<file path="config.mk">
export PLATFORM = asap7
export DESIGN_NAME = uart_tx
export DESIGN_NICKNAME = d
export VERILOG_FILES = /design/src/rtl/uart_tx.sv
export SDC_FILE = /design/constraint.sdc
export NUM_CORES = 1
export LEC_CHECK = 0
export ABC_AREA = 1
export BUFFER_PORTS_ARGS = -buffer_cell BUFx3_ASAP7_75t_R
export CORE_ASPECT_RATIO = 0.9
export CORE_MARGIN = 2
export CORE_UTILIZATION = 42
export CORNER = BC
export DETAILED_ROUTE_END_ITERATION = 12
export GPL_TIMING_DRIVEN = 0
export HOLD_SLACK_MARGIN = 8.0
export PLACE_DENSITY = 0.66
export SLEW_MARGIN = 5
export SYNTH_ARGS = -nofsm -noshare
export SYNTH_HDL_FRONTEND = slang
export SYNTH_SLANG_ARGS = --single-unit
</file>
<file path="constraint.sdc">
# times in ps, capacitances in fF
create_clock -name clock -period 350 [get_ports clock]
set_input_delay 17.5 -clock clock [delete_from_list [all_inputs] [get_ports clock]]
set_output_delay 17.5 -clock clock [all_outputs]
set_load 2 [all_outputs]
</file>
<file path="src/rtl/uart_tx.sv">
// Serial 8N1 UART transmitter with valid/ready byte input and registered outputs.
// Optional even-parity bit between data and stop when UART_TX_PARITY_EN is defined.
module uart_tx #(
   parameter int unsigned CLKS_PER_BIT = 2605
) (
   input  logic       clock,
   input  logic       reset,
   input  logic [7:0] tx_data,
   input  logic       tx_valid,
   output logic       tx_ready,
   output logic       tx_serial,
   output logic       tx_done
);

   localparam int unsigned CntW = (CLKS_PER_BIT > 1) ? $clog2(CLKS_PER_BIT) : 1;
   localparam logic [CntW-1:0] CntMax = CntW'(CLKS_PER_BIT - 1);

`ifdef UART_TX_PARITY_EN
   typedef enum logic [2:0] {StIdle, StStart, StData, StParity, StStop} state_e;
`else
   typedef enum logic [1:0] {StIdle, StStart, StData, StStop} state_e;
`endif

   state_e          state_q, state_d;
   logic [7:0]      shift_q, shift_d;
   logic [2:0]      bit_q, bit_d;
   logic [CntW-1:0] cnt_q, cnt_d;
   logic            serial_d, ready_d, done_d;
   logic            bit_end;
`ifdef UART_TX_PARITY_EN
   logic            parity_q, parity_d;
`endif

   assign bit_end = (cnt_q == CntMax);

   always_comb begin
      state_d  = state_q;
      shift_d  = shift_q;
      bit_d    = bit_q;
      cnt_d    = bit_end ? '0 : cnt_q + CntW'(1);
      serial_d = tx_serial;
      ready_d  = tx_ready;
      done_d   = 1'b0;
`ifdef UART_TX_PARITY_EN
      parity_d = parity_q;
`endif
      unique case (state_q)
         StIdle: begin
            cnt_d    = '0;
            serial_d = 1'b1;
            // tx_ready is registered, so the first idle cycle after reset never accepts
            if (tx_ready && tx_valid) begin
               shift_d  = tx_data;
               bit_d    = '0;
               serial_d = 1'b0;
               ready_d  = 1'b0;
               state_d  = StStart;
`ifdef UART_TX_PARITY_EN
               parity_d = ^tx_data;
`endif
            end else begin
               ready_d = 1'b1;
            end
         end
         StStart: begin
            if (bit_end) begin
               serial_d = shift_q[0];
               shift_d  = shift_q >> 1;
               bit_d    = '0;
               state_d  = StData;
            end
         end
         StData: begin
            if (bit_end) begin
               if (bit_q == 3'd7) begin
`ifdef UART_TX_PARITY_EN
                  serial_d = parity_q;
                  state_d  = StParity;
`else
                  serial_d = 1'b1;
                  state_d  = StStop;
`endif
               end else begin
                  serial_d = shift_q[0];
                  shift_d  = shift_q >> 1;
                  bit_d    = bit_q + 3'd1;
               end
            end
         end
`ifdef UART_TX_PARITY_EN
         StParity: begin
            if (bit_end) begin
               serial_d = 1'b1;
               state_d  = StStop;
            end
         end
`endif
         StStop: begin
            if (bit_end) begin
               serial_d = 1'b1;
               ready_d  = 1'b1;
               done_d   = 1'b1;
               state_d  = StIdle;
            end
         end
         default: begin
            serial_d = 1'b1;
            state_d  = StIdle;
         end
      endcase
   end

   always_ff @(posedge clock) begin
      if (reset) begin
         state_q   <= StIdle;
         shift_q   <= '0;
         bit_q     <= '0;
         cnt_q     <= '0;
         tx_serial <= 1'b1;
         tx_ready  <= 1'b0;
         tx_done   <= 1'b0;
`ifdef UART_TX_PARITY_EN
         parity_q  <= 1'b0;
`endif
      end else begin
         state_q   <= state_d;
         shift_q   <= shift_d;
         bit_q     <= bit_d;
         cnt_q     <= cnt_d;
         tx_serial <= serial_d;
         tx_ready  <= ready_d;
         tx_done   <= done_d;
`ifdef UART_TX_PARITY_EN
         parity_q  <= parity_d;
`endif
      end
   end

endmodule

</file>
==> run metrics <==
outcome=completed; DR pass1 iterations=4; min Tclk post-route=186.5 ps; WL/cell=1.366 um; final-report hold violation count=0; area leader, netlist=DFFHQNx1; Site Rows=26; Total Routing Usage GR=3.507%; Final Slew Violations=0; post-synthesis adder-cell area fraction=0%; share of the synthesized area in the top cell type=31.89%; Worst Path Class, Setup=flop to flop; Initial Util=44.73%; Post-Syn Instances=201; Critical Path AT=215 ps; Leakage=17.37 nW; Critical Path RT=378 ps; YS warnings=1; Synth cell types=26; FMAX=5.362 GHz; die span in y=11.41 um; Critical Path End Type=flop; part of the cycle the worst path needs=53.29%; Final Skew=3.367 ps; Final setup viols=0; Fin Setup TNS=0 ps; main combinational cell family by area after synthesis=simple AND/OR/NAND/NOR gates; GRT overflow=0; Max-slew headroom=85.17%; syn nets=212; DP Cell Count=265; number of I/O pins=14; largest cells by area after synthesis=DFFHQNx1 32%, OAI21x1 12%, NAND3x1 9.4%; H-tree depth=1; Worst Setup SP=cnt_q[5]; largest net degree at the start of global routing=15; Post-CTS Setup Bufs=0; vias in the first global route=1496; XOR/XNOR share of the synthesized area=2.506%; simple-gate portion of the synthesized area=31.72%; worst skew pair latency=38 ps; worst min-delay path class=input pin to flop; CP delay by family, top=simple AND/OR/NAND/NOR gates; Routed WL=373 um; Multi-input gate area=14.61 um2; WP buf/inv=2; Die ar.=139.5 um2; Port Buffer Count=12; DP Wirelength=289.6 um; min-delay src=tx_data[6]; ANT cells=0; synthesized area=25.60 um2; FF+latch count, synth=28; Reg clk slew, reported paths=34 ps; Num CTS Buffers=3; # fillers=328; 1st-iter DRT viols=22; CTS Root Cell=BUFx2; Worst Path Max Fanout=10; Worst Tran Pin Value=47.47 ps; DRC errors left=0; layout cell share with drive strength beyond 1=24.89%; Routability Congestion=0.5269; Core ar.=57.24 um2; TritonCTS clock tree=built; Max stage delay on crit path=52 ps; Reg-to-Reg Start=cnt_q[5]; Crit-path slowest cell=DFFHQNx1; maximum clock path buffer count=2; worst-path cell chain=INVx2 > NAND2x1 > NOR2x1 > NAND2x1 > OAI21x1 > NOR2x2 > INVx2 > AOI21x1; CTS Sinks=28; RSZ-0062 raised after global routing=no; P&R area growth vs syn=12.30%; FF+latch area=8.165 um2; sequential share of the synthesized area=31.89%; Peak VDD IR=2.056 mV; vias per cell=5.667; max_cap viols=0; die width=12.23 um; Layout Nets=234; complex-gate fraction of the synthesized area=22.84%; Finished Layout Cells=273; via count=1547; Synth Area per Inst=0.1274 um2; post-route ant nets=0; Final Total Pwr=234.1 uW; startpoint types=flop; global-route wire length before repair=670 um; power per cell area=8142 nW/um2
==> routing by layer <==
metal  GRT usage [%]  routed length [um]  share of wire (%)
M2             8.087                 171                 46
M3             6.457                 170                 46
M4             1.247                  19                5.1
M5             1.289                  12                3.2
M6                 0                   0                  0
M7                 0                   0                  0
==> synth_stat cells <==
cell	count
INVx1	27
XNOR2x2	1
INVx2	4
AND4x1	1
BUFx12f	1
AO21x1	2
OR2x2	1
BUFx6f	5
NAND2x1	24
BUFx4f	1
DFFHQNx1	28
AOI21x1	20
INVx3	1
OA21x2	3
NOR3x1	1
NAND3x1	15
NOR2x1	13
NAND2x2	3
BUFx3	1
BUFx2	2
AND3x1	8
AND2x2	7
OR3x1	1
NOR2x2	2
OAI21x1	26
XOR2x2	3
==> stage by stage <==
| stage | hold slack [ps] | util (%) | setup slack, ps | area, um2 |
|---|---|---|---|---|
| 5_1_grt | 8.711 | 50.23 | 150.1 | 28.75 |
| 3_3_place_gp | 35.21 | 49.21 | 164.9 | 28.17 |
| 3_5_place_dp | 35.03 | 49.21 | 164.2 | 28.17 |
| 2_1_floorplan | 24.68 | - | 178.4 | 25.60 |
| 6_report | 9.128 | 50.23 | 163.5 | 28.75 |
| 4_1_cts | 8.607 | 50.23 | 161.4 | 28.75 |
==> where the power goes <==
| group | internal (mW) | switching [mW] | leakage [nW] | total (mW) |
|---|---|---|---|---|
| registers | 0.127 | 0.00279 | 4.57 | 0.129 |
| logic | 0.0222 | 0.0352 | 12.7 | 0.0574 |
| clock network | 0.0119 | 0.0355 | 0.130 | 0.0473 |
| total | 0.161 | 0.0735 | 17.4 | 0.234 |
==> kinds of logic after synthesis <==
logic type / Yosys count
simple gates: 76
xor+xnor: 4
buf+inv: 42
flops: 28
compound gates: 51
==> final timing paths <==
check                           depth (start not counted)          to  slack, ps
worst max-delay path                                    8   cnt_q[11]        163
worst min-delay path                                    5  shift_q[6]          9
worst max register to register                          8   cnt_q[11]        163
worst min register to register                          3  shift_q[0]         44
==> flip-flops by register name, summed over array words and instances, names as in the netlist <==
register   count
bit_q          3
cnt_q         12
shift_q        8
state_q        2
tx_done        1
tx_ready       1
tx_serial      1
==> worst reg2reg max path, delay by kind of cell, from the launching register on <==
| family | cells | stage delay (ps) |
|---|---|---|
| AOI/OAI and AO/OA | 2 | 32 |
| and+or+nand+nor | 4 | 62 |
| DFF | 1 | 52 |
| buffers and inverters | 2 | 31 |
==> repair_timing <==
action / in CTS / in global routing
hold buffers: 5 / 0
resized for setup: 0 / 0
hold endpoints to repair: 4 / 0
==> area by class of cell <==
type / count / area share (%)
clock buffers: 3 / 0.7606
flip-flops and latches: 28 / 28.40
multi-input cells: 131 / 50.81
inverters: 32 / 5.172
well taps: 52 / 5.274
repair buffers: 17 / 4.919
plain buffers: 10 / 4.665
==> placed cells by master, fill, tap and decap left out <==
cell / n
AND2x2: 7
AND3x1: 8
AND4x1: 1
AO21x1: 2
AOI21x1: 20
BUFx12f: 1
BUFx2: 10
BUFx3: 13
BUFx4f: 1
BUFx6f: 5
DFFHQNx1: 28
INVx1: 27
INVx2: 4
INVx3: 1
NAND2x1: 24
NAND2x2: 3
NAND3x1: 15
NOR2x1: 13
NOR2x2: 2
NOR3x1: 1
OA21x2: 3
OAI21x1: 26
OR2x2: 1
OR3x1: 1
XNOR2x2: 1
XOR2x2: 3
Note: power is estimated with default switching activity, not from simulation.
